===== src/rtl/mux_nsel_reg.sv =====
// N-channel registered multiplexer with valid/ready handshakes.
// Selects either a fixed channel or a round-robin channel into a single output register.
module mux_nsel_reg #(
   parameter int WIDTH    = 8,
   parameter int CHANNELS = 4,
   localparam int SEL_W   = (CHANNELS > 2) ? $clog2(CHANNELS) : 1
) (
   input  logic                      clk,
   input  logic                      rst,
   input  logic [CHANNELS*WIDTH-1:0] in_data,
   input  logic [CHANNELS-1:0]       in_valid,
   output logic [CHANNELS-1:0]       in_ready,
   input  logic                      mode,
   input  logic [SEL_W-1:0]          sel,
   output logic [WIDTH-1:0]          out_data,
   output logic [SEL_W-1:0]          out_ch,
   output logic                      out_valid,
   input  logic                      out_ready
);

   logic [WIDTH-1:0]      out_data_q, out_data_d;
   logic [SEL_W-1:0]      out_ch_q, out_ch_d;
   logic                  out_valid_q, out_valid_d;
   logic [SEL_W-1:0]      ptr_q, ptr_d;

   logic                  grant_vld;
   logic [SEL_W-1:0]      grant_idx;
   logic [WIDTH-1:0]      grant_data;
   logic                  can_load;
   logic                  xfer;
   logic [2*CHANNELS-1:0] rr_dbl;
   logic [2*CHANNELS-1:0] rr_rot;
   int                    rr_idx;

   // Round-robin rotates the doubled valid vector so bit 0 is the channel just after ptr.
   always_comb begin
      grant_vld = 1'b0;
      grant_idx = '0;
      rr_idx    = 0;
      rr_dbl    = {in_valid, in_valid};
      rr_rot    = rr_dbl >> (32'(ptr_q) + 32'd1);
      if (!mode) begin
         for (int i = 0; i < CHANNELS; i++) begin
            if (sel == SEL_W'(i) && in_valid[i]) begin
               grant_vld = 1'b1;
               grant_idx = SEL_W'(i);
            end
         end
      end else begin
         for (int j = CHANNELS - 1; j >= 0; j--) begin
            if (rr_rot[j]) begin
               grant_vld = 1'b1;
               rr_idx    = int'(ptr_q) + 1 + j;
            end
         end
         if (rr_idx >= CHANNELS) begin
            rr_idx = rr_idx - CHANNELS;
         end
         grant_idx = SEL_W'(rr_idx);
      end
   end

   always_comb begin
      grant_data = '0;
      for (int i = 0; i < CHANNELS; i++) begin
         if (grant_idx == SEL_W'(i)) begin
            grant_data = in_data[i*WIDTH +: WIDTH];
         end
      end
   end

   assign can_load = !out_valid_q || out_ready;
   assign xfer     = grant_vld && can_load && !rst;

   always_comb begin
      in_ready = '0;
      for (int i = 0; i < CHANNELS; i++) begin
         in_ready[i] = xfer && (grant_idx == SEL_W'(i));
      end
   end

   always_comb begin
      out_data_d  = out_data_q;
      out_ch_d    = out_ch_q;
      out_valid_d = out_valid_q;
      ptr_d       = ptr_q;
      if (xfer) begin
         out_data_d  = grant_data;
         out_ch_d    = grant_idx;
         out_valid_d = 1'b1;
         ptr_d       = grant_idx;
      end else if (out_ready) begin
         out_valid_d = 1'b0;
      end
   end

   // Reset parks ptr on the last channel so the first round-robin scan starts at channel 0.
   always_ff @(posedge clk or posedge rst) begin
      if (rst) begin
         out_data_q  <= '0;
         out_ch_q    <= '0;
         out_valid_q <= 1'b0;
         ptr_q       <= SEL_W'(CHANNELS - 1);
      end else begin
         out_data_q  <= out_data_d;
         out_ch_q    <= out_ch_d;
         out_valid_q <= out_valid_d;
         ptr_q       <= ptr_d;
      end
   end

   assign out_data  = out_data_q;
   assign out_ch    = out_ch_q;
   assign out_valid = out_valid_q;

endmodule


===== config.mk =====
export PLATFORM = ihp-sg13g2
export DESIGN_NAME = mux_nsel_reg
export DESIGN_NICKNAME = d
export VERILOG_FILES = /design/src/rtl/mux_nsel_reg.sv
export SDC_FILE = /design/constraint.sdc
export NUM_CORES = 1
export LEC_CHECK = 0
export BUFFER_PORTS_ARGS = -buffer_cell sg13g2_buf_2
export CORE_ASPECT_RATIO = 1.25
export CORE_MARGIN = 20
export CORE_UTILIZATION = 33
export DETAILED_ROUTE_END_ITERATION = 6
export GPL_ROUTABILITY_DRIVEN = 0
export SYNTH_ARGS = -nofsm -noshare
export SYNTH_HDL_FRONTEND = slang
export SYNTH_SLANG_ARGS = --single-unit

===== constraint.sdc =====
create_clock -name clk -period 2.8 [get_ports clk]
set_input_delay 0 -clock clk [delete_from_list [all_inputs] [get_ports clk]]
set_output_delay 0 -clock clk [all_outputs]
set_load 0.1 [all_outputs]

======== Yosys cells after proc, flatten, opt, wreduce, memory -nomap -nowiden ========
Index checks and enable logic that the tools add are counted.
operators by class
  add/sub/neg operators ................... 6
  multipliers ............................. 0
  div/mod/pow operators ................... 0
  magnitude comparators ................... 1
  equality and inequality tests ........... 6
  shift operators ......................... 1
  mux-type cells .......................... 25
  bitwise operators ....................... 0
  reduce and logical (&&, ||, !) cells .... 16
operators by type and width
  cell                                                                     number
  32-bit two-way mux                                                       5
  32-bit by 3-bit adder with 32-bit output (second input constant)         2
  32-bit by 2-bit adder with 32-bit output (second input constant)         1
  32-bit by 4-bit >= comparator with 1-bit output (second input constant)  1
  8-bit two-way mux                                                        4
  1-bit two-way mux                                                        12
  1-bit logical AND                                                        10
  2-bit equality test (second input constant)                              4
  2-bit two-way mux                                                        4
  8-bit by 3-bit >> shifter with 4-bit output                              1
  2-bit by 1-bit adder with 3-bit output (second input constant)           2
  2-bit by 1-bit equality test with 1-bit output (second input constant)   2
  2-bit logical NOT                                                        2
  1-bit logical NOT                                                        2
  2-bit nonzero test                                                       1
  2-bit by 1-bit subtractor with 2-bit output (second input constant)      1
  1-bit logical OR                                                         1
storage, ports and cells
  flip-flop bits (word level) ............. 13
  latch bits .............................. 0
  bits in writable memories ............... 0
  ROM bits ................................ 0
  input port bits ......................... 42
  output and inout bits ................... 15
  word-level logic and storage cells ...... 59
  memories kept ........................... 0

======== Depth between registers and ports, before layout ========
Gate-level depths: netlist of run 1.
  depth in word-level cells ............... 15
  mapped depth ............................ 8
  mapped depth without buffers ............ 6

======== Worst setup path before layout of run 1 ========
Ideal clock, no wire load.
  kind .................................... reg-to-output
  from .................................... register out_valid_q (netlist: out_valid)
  to ...................................... output in_ready[2]
  arrival ................................. 1.640 ns
  data required time ...................... 2.800 ns
  slack ................................... 1.160 ns
  stages on the path, launching flop included .. 7
  path buffers ............................ 1
  path through ............................ dfrbpq_1 > a221oi_1 > o21ai_1 > buf_2 > inv_1 > nand2_1 > nor2_1
on the way
  cells in the longest elaborated chain, start to end .. 5
RTL lines
  element                         line  RTL
  start, declared                 23    logic out_valid_q, out_valid_d;
  start signal, assigned          107   out_valid_q <= out_valid_d;
  1-bit logical NOT               72    assign can_load = !out_valid_q || out_ready;
  1-bit logical OR                72
  1-bit logical AND (2 in a row)  73    assign xfer = grant_vld && can_load && !rst;
  1-bit logical AND               78    in_ready[i] = xfer && (grant_idx == SEL_W'(i));
  end, declared                   12    output logic [CHANNELS-1:0] in_ready,
No other way between the ends.

======== Worst setup path in the final report of run 1 ========
  from .................................... register ptr_q[0]
  to ...................................... output in_ready[1]
on the way
  cells in the longest elaborated chain, start to end .. 12
  elaborated cells between the ends (all ways) .. 24
  classes of those cells .................. 6 x add/sub; 1 x order compare; 1 x eq/ne; 1 x shift; 12 x mux; 3 x reduce/logical
RTL lines
  element                                                                                                                line    RTL
  start, declared                                                                                                        24      logic [SEL_W-1:0] ptr_q, ptr_d;
  start signal, assigned                                                                                                 103     ptr_q <= SEL_W'(CHANNELS - 1);
  start signal, assigned                                                                                                 108     ptr_q <= ptr_d;
  2-bit by 1-bit adder with 3-bit output                                                                                 41, 53
  32-bit by 3-bit adder with 32-bit output / 8-bit by 3-bit >> shifter with 4-bit output (equally long branches)         53, 41
  32-bit two-way mux (4 in a row)                                                                                        51      if (rr_rot[j]) begin
  32-bit two-way mux                                                                                                     42      if (!mode) begin
  32-bit by 4-bit >= comparator with 1-bit output / 2-bit by 1-bit subtractor with 2-bit output (equally long branches)  56, 57
  2-bit two-way mux                                                                                                      56      if (rr_idx >= CHANNELS) begin
  2-bit two-way mux                                                                                                      42
  2-bit by 1-bit equality test with 1-bit output                                                                         78
  1-bit logical AND *                                                                                                    78
Every way passes the cells marked *; elsewhere a longest branch is shown, timed or not. The select of a mux whose other input is x is not followed.

==> impl_results.md, run 1 <==
* Status: finished, final reports clean
* Worst EP required at 2.80 ns
* Post-synthesis sequential area ratio at 35.6%
* Largest family of logic cells by synthesized area: multiplexers
* Site Rows at 21
* H-tree depth at 1
* Drt pass-1 iters at 4
* Synth Cell Area at 1790 sq um
* Area grow syn2layout at 30.8%
* Remaining routing DRC violations at 0
* Tapcell count at 0
* XOR/XNOR share of the synthesized area at 0%
* Pwr Density at 347 nW/um^2
* Gr usage total at 4.95%
* Max-cap violations at 0
* Critical setup path kind: register to output port
* Synthesized flop and latch total at 13
* Mapped Cells at 102
* Synth Flop Type: dfrbpq_1
* Fillers at 333
* Power consumption at 0.000811 W
* RSZ-0062 raised after global routing: no
* Worst clock skew at 0.00257 ns
* Max-fanout violation count at 0
* R2r setup slk at 1.27 ns
* Setup bufs post-CTS at 0
* First-pass GRT wire length at 6.88 mm
* CTS Buffer Depth at 2
* Crit. Startpoint: ptr_q[0]
* Share of cells above drive strength 1 at 40.2%
* Worst reg2reg endpoint: out_data[6]
* Maximum number of pins on one net before global-route repair at 9
* Min cycle time layout at 1.55 ns
* Worst slew pin tran at 0.352 ns
* Setup crit end kind: output port
* Syn avg cell area at 17.5 sq um
* Antenna-violating nets left at 0
* Clk Latency, worst-skew pair at 0.18 ns
* Metal4 routed WL at 14 microns
* Worst setup path endpoint: in_ready[1]
* Initial DRC count at 33
* Number of hold buffers added after cts at 0
* CTS tree: built
* Vias in the first global route at 1005
* Synth cell types at 26
* Complex-gate fraction of the synthesized area at 14.4%
* Leading area contributor after synthesis: dfrbpq_1
* Syn Nets at 144
* Antenna Cells at 0
* Drt wl/cell at 28.5 microns
* Chip width at 106 microns
* Io pins at 57
* Maximum vdd drop at 0.00341 V
* R2R Path Start: ptr_q[0]
* Fmax at 646 MHz
* Routed via count at 973
* Total CTS buffers at 3
* GRT overflow at 0
* Max FO, Critical Path at 7
* Die Y at 122 microns
* Synth Warn # at 1
* Most instantiated library cell after synthesis: dfrbpq_1
* Arrival @ worst endpoint at 1.55 ns
* Initial Util at 34.5%
* Die area at 12900 sq um
* Sink Count at 13
* Post-CTS Resized at 0
* Initial antenna violation count at 0
* R2R depth at 7
* CP startpoint kind: register
* Fin nets at 207
* Top post-synthesis cells by count: 13 x dfrbpq_1, 12 x mux2_1, 8 x inv_1
* Final hold vios at 0
* Worst-path clk slew at 0.05 ns
* Metal2 Routed Length at 2.21 mm
* Fin. max-slew vios at 0
* Final worst path period share at 55.3%
* HP Class: primary input to register
* Core Area at 5180 sq um
* Setup Viol. Count Final at 0
* Vias per inst at 5.93
* CTS root buf: buf_4
* Top cells by area, synth: dfrbpq_1 36%, mux4_1 13%, mux2_1 12%
* Simple-Gate Fraction of Synth Area at 17.5%
* Routed wl Metal3 at 2.45 mm
* Routed WL at 4.67 mm
* Setup TNS at 0 ns
* Top-area cell type share of the netlist area at 35.6%
* PortBufs at 56
* Final hold slack at 0.0489 ns
* LEAKAGE at 189 nW
* HPWL Detailed at 4.03 mm
* Slew margin rel. at 86.0%
* Post-synthesis mux area share at 27.2%
-- placed cells by master (no fill, tap or decap) --
cell      instances
a21o_1            7
mux4_1            6
nand3b_1          2
buf_4             3
mux2_1           12
nand3_1           1
inv_1             9
o21ai_1           5
buf_1             6
nor2b_1           1
or2_2             2
nand2b_1          3
a221oi_1          4
nor2b_2           1
and3_1            1
and2_1            4
a22oi_1           1
nor2_1            6
a21oi_1           6
nand4_1           2
nor4_1            1
buf_2            56
dfrbpq_1         13
nand2_1           7
or2_1             1
mux2_2            2
and2_2            2
-- worst max-delay path, cell delays in order (launching register included) --
cell and delay [ns]:
dfrbpq_1 0.20, and2_2 0.11, o21ai_1 0.18, nand4_1 0.22, and2_2 0.18, buf_1 0.18
and2_1 0.11, buf_2 0.19
-- cell type report --
| type | instances | area [sq um] | area share (%) |
|---|---|---|---|
| clock buffers | 3 | 43.5 | 1.86 |
| clock inverters | 1 | 5.44 | 0.233 |
| inverters | 8 | 43.5 | 1.86 |
| multi-input cells | 77 | 1060 | 45.2 |
| flip-flops and latches | 13 | 637 | 27.3 |
| repair buffers | 62 | 552 | 23.6 |
-- stage by stage --
step / setup slack (ns) / util (%) / area [sq um] / std cells
global placement: 1.35 / 44.2 / 2290 / 160
detailed placement: 1.30 / 44.2 / 2290 / 160
global route: 1.15 / 45.1 / 2340 / 164
finish: 1.25 / 45.1 / 2340 / 164
floorplan: 1.16 / - / 1790 / 102
CTS: 1.25 / 45.1 / 2340 / 164
-- worst min-delay path by stage --
stage	from	endpoint	slack, ns	cells after the start
2_1_floorplan	out_ready	out_valid	0.17	2
3_3_place_gp	out_ready	out_valid	0.23	3
3_5_place_dp	out_ready	out_valid	0.24	3
4_1_cts	out_ready	out_valid	0.04	3
5_1_grt	out_ready	out_valid	0.05	3
6_report	out_ready	out_valid	0.05	3
-- kinds of logic (layout without fill, tap and decap cells) --
logic type	count (synthesis)	in the layout
and+or+nand+nor	34	34
DFF	13	13
muxes	20	20
AOI/OAI and AO/OA	23	23
buffers and inverters	12	74
-- metal layers --
metal	up-vias	GRT usage (%)	share of wire, %
Metal2	456	11.7	47
Metal4	0	0	0.30
Metal3	4	8.53	52
Metal1	513	-	-
Metal5	-	0	0
-- flip-flops by register name (all words and copies together) (netlist names) --
name	flops
out_ch	2
out_data	8
out_valid	1
ptr_q	2
-- power breakdown --
group / internal [W] / switching, W
Sequential: 0.000322 / 0.0000206
Combinational: 0.000123 / 0.000263
Clock: 0.0000407 / 0.0000414
No activity file was read; power rests on OpenSTA's default activity.
==> run 2: changes to the inputs <==
Clock period 2.8 ns to 1.45 ns, I/O delays scaled along.
==> impl_results.md, run 2 (same netlist as run 1, synthesis figures left out) <==
* Worst-path clk slew at 0.05 ns (about the same)
* HP Class: primary input to register
* Setup bufs post-CTS at 0 (unchanged)
* Core Area at 5180 sq um (unchanged)
* Worst clock skew at 0.00507 ns (+0.00250 ns)
* Drt pass-1 iters at 4 (unchanged)
* PortBufs at 56 (unchanged)
* Maximum vdd drop at 0.00520 V (+53%)
* Area grow syn2layout at 32.1%
* Chip width at 106 microns (unchanged)
* Cell-internal power at 0.000942 W (+94%)
* Routed via count at 944 (-3.0%)
* Die Y at 122 microns (unchanged)
* Total CTS buffers at 3 (unchanged)
* R2r setup slk at 0.1 ns (-1.17 ns)
* Worst slew pin tran at 0.243 ns (-0.109 ns)
* CTS root buf: buf_4
* Pwr Density at 666 nW/um^2 (+92%)
* Combinational fraction of design power at 48.0% (+0.4 points)
* Antenna-violating nets left at 0 (unchanged)
* First-pass GRT wire length at 6.96 mm (+1.0%)
* Worst path cell trace: and2_2 > o21ai_1 > nand4_1 > and2_2 > buf_1 > mux4_1 > mux2_1
* GRT overflow at 0 (unchanged)
* Arrival @ worst endpoint at 1.41 ns (-0.14 ns)
* HPWL Detailed at 4.23 mm (+4.9%)
* CTS Buffer Depth at 2 (unchanged)
* Clk Latency, worst-skew pair at 0.18 ns (about the same)
* RSZ-0062 raised after global routing: no
* Most common cell after layout, fill and taps aside: buf_2
* Status: finished, final reports clean
* Tapcell count at 0 (unchanged)
* Max FO, Critical Path at 8 (+1)
* Fmax at 739 MHz
* Slew margin rel. at 90.3% (+4.4 points)
* Placed Area at 2300 sq um (+0.71%)
* Remaining routing DRC violations at 0 (unchanged)
* Setup crit end kind: register
* Drt wl/cell at 28.8 microns (+0.93%)
* Largest stage delay on the critical path at 0.20 ns (-0.02 ns)
* Fillers at 321 (-3.6%)
* Max-fanout violation count at 0 (unchanged)
* Max-cap violations at 0 (unchanged)
* Worst EP required at 1.51 ns (-1.29 ns)
* Net Sw Frac at 40.1% (about the same)
* CP max stage cell: dfrbpq_1
* Net Switching at 0.000630 W (+94%)
* Site Rows at 21 (unchanged)
* Crit path top cell by count: and2_2
* LEAKAGE at 190 nW (+0.48%)
* Vias per inst at 5.69 (-4.1%)
* Critical setup path kind: register to register
* Number of hold buffers added after cts at 0 (unchanged)
* Fin. max-slew vios at 0 (unchanged)
* Die area at 12900 sq um (unchanged)
* Sequential power share at 41.9% (-0.3 points)
* Initial DRC count at 43 (+30%)
* Setup TNS at 0 ns (unchanged)
* Sink Count at 13 (unchanged)
* Most frequent cells in the layout: 57 x buf_2, 13 x dfrbpq_1, 12 x mux2_1, 9 x inv_1
* Antenna Cells at 0 (unchanged)
* Share of cells above drive strength 1 at 41.0% (+0.72 points)
* Post-CTS Resized at 0 (unchanged)
* Setup Viol. Count Final at 0 (unchanged)
* Clk pwr share at 10.1% (about the same)
* Initial Util at 34.5% (unchanged)
* H-tree depth at 1 (unchanged)
* Design area at 2360 sq um (+1.0%)
* Initial antenna violation count at 0 (unchanged)
* CP startpoint kind: register
* Gr usage total at 5.05% (+0.10 points)
* Fin nets at 209 (+0.97%)
* Flip-flop count of the largest register after layout at 8 (unchanged)
* Routed WL at 4.77 mm (+2.2%)
* Maximum number of pins on one net before global-route repair at 9 (unchanged)
* CTS tree: built
* Io pins at 57 (unchanged)
* Min cycle time layout at 1.35 ns
* Final hold vios at 0 (unchanged)
* Final worst path period share at 93.3%
* Vias in the first global route at 1027 (+2.2%)
==> run 2: cell types whose count changed in the layout (fill, tap and decap cells not counted), sizes merged <==
cell  before  now
buf       65   67
==> run 2: worst paths after layout <==
check | from | to | depth (start not counted)
setup / recovery | ptr_q[0] | out_data[4] | 7
hold / removal | out_ready | out_valid | 3
setup reg to reg | ptr_q[0] | out_data[4] | 7
hold reg to reg | out_ch[0] | out_ch[0] | 2
max in group asynchronous | rst | out_data[4] | 3
min in group asynchronous | rst | out_valid | 2
==> run 2: area by class of cell <==
cell class | count | area [sq um] | share of cell area [%]
clock buffer | 3 | 43.5 | 1.84
clock inverter | 1 | 5.44 | 0.231
inverter | 8 | 43.5 | 1.84
timing repair buffer | 64 | 575 | 24.4
multi-input combinational | 77 | 1060 | 44.7
sequential | 13 | 637 | 27.0
==> run 2: power by group through the flow <==
stage | clock network (W) | registers (W) | logic, W
final | 0.000159 | 0.000659 | 0.000754
after global routing | 0.000174 | 0.000668 | 0.000783
after detailed placement | 0 | 0.000667 | 0.000753
after floorplan | 0 | 0.000988 | 0.000261
after CTS | 0.000162 | 0.000661 | 0.000755
after global placement | 0 | 0.000664 | 0.000744
==> run 2: through the flow <==
stage                     std cells  setup slack (ns)  utilization, %  hold WS [ns]  power, W
after floorplan                 102            -0.190               -         0.167   0.00125
after global placement          161             0.171            44.5         0.230   0.00141
after detailed placement        161            0.0749            44.5         0.239   0.00142
after CTS                       165            0.0466            45.4        0.0466   0.00158
after global routing            166            0.0542            45.6        0.0509   0.00163
final                           166            0.0973            45.6        0.0490   0.00157
==> run 2: metal layers <==
| layer | GRT usage (%) | wire length, microns | up-vias |
|---|---|---|---|
| Metal5 | 0 | 0 | - |
| Metal4 | 0 | 23 | 0 |
| Metal1 | - | - | 515 |
| Metal2 | 12.2 | 2360 | 421 |
| Metal3 | 8.44 | 2390 | 8 |
==> run 2: worst max-delay path, delay by kind of cell, from the launching register on <==
| family | cells | cell delay, ns |
|---|---|---|
| AND/OR/NAND/NOR | 3 | 0.47 |
| multiplexers | 2 | 0.26 |
| flip-flops | 1 | 0.20 |
| AO/OA/AOI/OAI | 1 | 0.16 |
| buffers and inverters | 1 | 0.15 |
==> run 3: changes to the inputs <==
==> constraint.sdc (replaced) <==
create_clock -name clk -period 1.4 [get_ports clk]
set_input_delay 0.28 -clock clk [delete_from_list [all_inputs] [get_ports clk]]
set_output_delay 0.28 -clock clk [all_outputs]
set_load 0.1 [all_outputs]
==> impl_results.md, run 3 (same netlist as run 1, synthesis figures left out) <==
* Final worst path period share at 99.6%
* Drt wl/cell at 27.9 microns (-3.0%)
* Die Y at 122 microns (unchanged)
* Clk Latency, worst-skew pair at 0.17 ns (about the same)
* Most frequent cells in the layout: 57 x buf_2, 24 x buf_1, 12 x mux2_1, 11 x dfrbpq_1, 8 x inv_1
* Initial antenna violation count at 0 (unchanged)
* Gr usage total at 5.61% (+0.57 points)
* Maximum number of pins on one net before global-route repair at 9 (unchanged)
* Min cycle time layout at 1.39 ns
* Placed Area at 2620 sq um (+14%)
* Routed WL at 5.38 mm (+13%)
* HP Class: register to register
* Arrival @ worst endpoint at 1.11 ns (-0.30 ns)
* Flip-flop count of the largest register after layout at 8 (unchanged)
* Worst clock skew at 0.000439 ns (-0.00464 ns)
* Slew margin rel. at 91.1% (+0.77 points)
* Chip width at 106 microns (unchanged)
* Hold_sp: out_ch[0]
* Worst reg2reg endpoint: out_data[2]
* Initial Util at 34.5% (unchanged)
* R2R Path Start: ptr_q[0]
* Worst EP required at 1.12 ns (-0.39 ns)
* Critical setup path kind: primary input to output port
* R2R depth at 10 (+3)
* Final hold vios at 0 (unchanged)
* Worst setup path endpoint: in_ready[1]
* Setup crit end kind: output port
* Io pins at 57 (unchanged)
* Setup TNS at 0 ns (unchanged)
* Vias per inst at 5.65 (-0.60%)
* Share of cells above drive strength 1 at 46.1% (+5.2 points)
* Max-cap violations at 0 (unchanged)
* Number of hold buffers added after cts at 0 (unchanged)
* Worst-path clk slew at 0.05 ns (about the same)
* Worst slew pin tran at 0.224 ns (-0.0193 ns)
* Routed via count at 1091 (+16%)
* Post-route setup slack at 0.00528 ns (-0.0920 ns)
* RSZ-0062 raised after global routing: yes
* Vias in the first global route at 1123 (+9.3%)
* Die area at 12900 sq um (unchanged)
* Tapcell count at 0 (unchanged)
* Max-fanout violation count at 0 (unchanged)
* Max FO, Critical Path at 3 (-5)
* PortBufs at 56 (unchanged)
* GRT overflow at 0 (unchanged)
* Final hold slack at 0.293 ns (+0.244 ns)
* HPWL Detailed at 4.42 mm (+4.4%)
* Remaining routing DRC violations at 0 (unchanged)
* Antenna Cells at 0 (unchanged)
* Site Rows at 21 (unchanged)
* Total CTS buffers at 3 (unchanged)
* Fmax at 717 MHz
* Setup Viol. Count Final at 0 (unchanged)
* R2r setup slk at 0.05 ns (-0.05 ns)
* Status: finished, final reports clean
* Area grow syn2layout at 59.5%
* CP startpoint kind: primary input
* Most common cell after layout, fill and taps aside: buf_2
* CTS tree: built
* CTS root buf: buf_4
* H-tree depth at 1 (unchanged)
* Maximum vdd drop at 0.00319 V (-39%)
* Fillers at 290 (-9.7%)
* Antenna-violating nets left at 0 (unchanged)
* LEAKAGE at 170 nW (-10%)
* First-pass GRT wire length at 7.83 mm (+13%)
* Sink Count at 13 (unchanged)
* Drt pass-1 iters at 4 (unchanged)
* Fin nets at 236 (+13%)
* Fin. max-slew vios at 0 (unchanged)
* Setup WS pre-CTS at -0.0461 ns (-0.121 ns)
* Design area at 2850 sq um (+21%)
* Pwr Density at 607 nW/um^2 (-8.9%)
* Crit. Startpoint: sel[1]
* CTS Buffer Depth at 2 (unchanged)
* Initial DRC count at 52 (+21%)
* Core Area at 5180 sq um (unchanged)
==> run 3: cell types whose count changed in the layout (fill, tap and decap cells not counted), moves of 3 or more <==
cell    before  now
buf_8        0    3
buf_1        6   24
nor2_2       0    3
nor2_1       6    3
buf_16       0    5
==> run 3: per-stage QoR <==
stage               total power (W)  utilization, %  instances
floorplan                   0.00130               -        102
global placement            0.00153            50.6        177
detailed placement          0.00154            50.6        177
CTS                         0.00172            53.6        193
global route                0.00180            55.0        193
finish                      0.00173            55.0        193
==> run 3: final cells by class <==
cell class	instances	area [sq um]	area share, %
clock inverters	1	5.44	0.191
clock buffers	3	43.5	1.53
flip-flops and latches	13	640	22.5
multi-input cells	77	1090	38.4
inverters	8	49.0	1.72
repair buffers	91	1020	35.7
==> run 3: worst min-delay path by stage <==
stage,to,slack (ns),depth (start not counted)
after floorplan,ptr_q[0],0.30,1
after global placement,out_ch[1],0.28,2
after detailed placement,out_ch[1],0.28,2
after CTS,out_ch[1],0.30,2
after global routing,out_ch[1],0.31,2
final,out_ch[0],0.29,2
==> run 3: power breakdown <==
| part | internal, W | total [W] | switching, W |
|---|---|---|---|
| sequential | 0.000647 | 0.000686 | 0.0000398 |
| clock | 0.0000811 | 0.000155 | 0.0000735 |
| combinational | 0.000328 | 0.000888 | 0.000561 |
| total | 0.00106 | 0.00173 | 0.000674 |
==> run 3: metal layers <==
layer	vias up	wire length (microns)	global-route usage [%]
Metal2	490	2880	14.8
Metal3	27	2380	8.50
Metal1	574	-	-
Metal4	0	123	0
Metal5	-	0	0
==> run 3: worst max-delay path: stages <==
cell,delay [ns]
buf_16,0.05
mux2_2,0.17
mux2_1,0.12
o21ai_1,0.12
buf_2,0.11
nor2_2,0.05
and2_2,0.11
buf_16,0.09
==> run 3: timing repair <==
| item | CTS | global route |
|---|---|---|
| gates resized for setup | 2 | 11 |
| setup endpoints to repair | 4 | 7 |
| setup buffers | 13 | 2 |
| pin swaps | 7 | 14 |
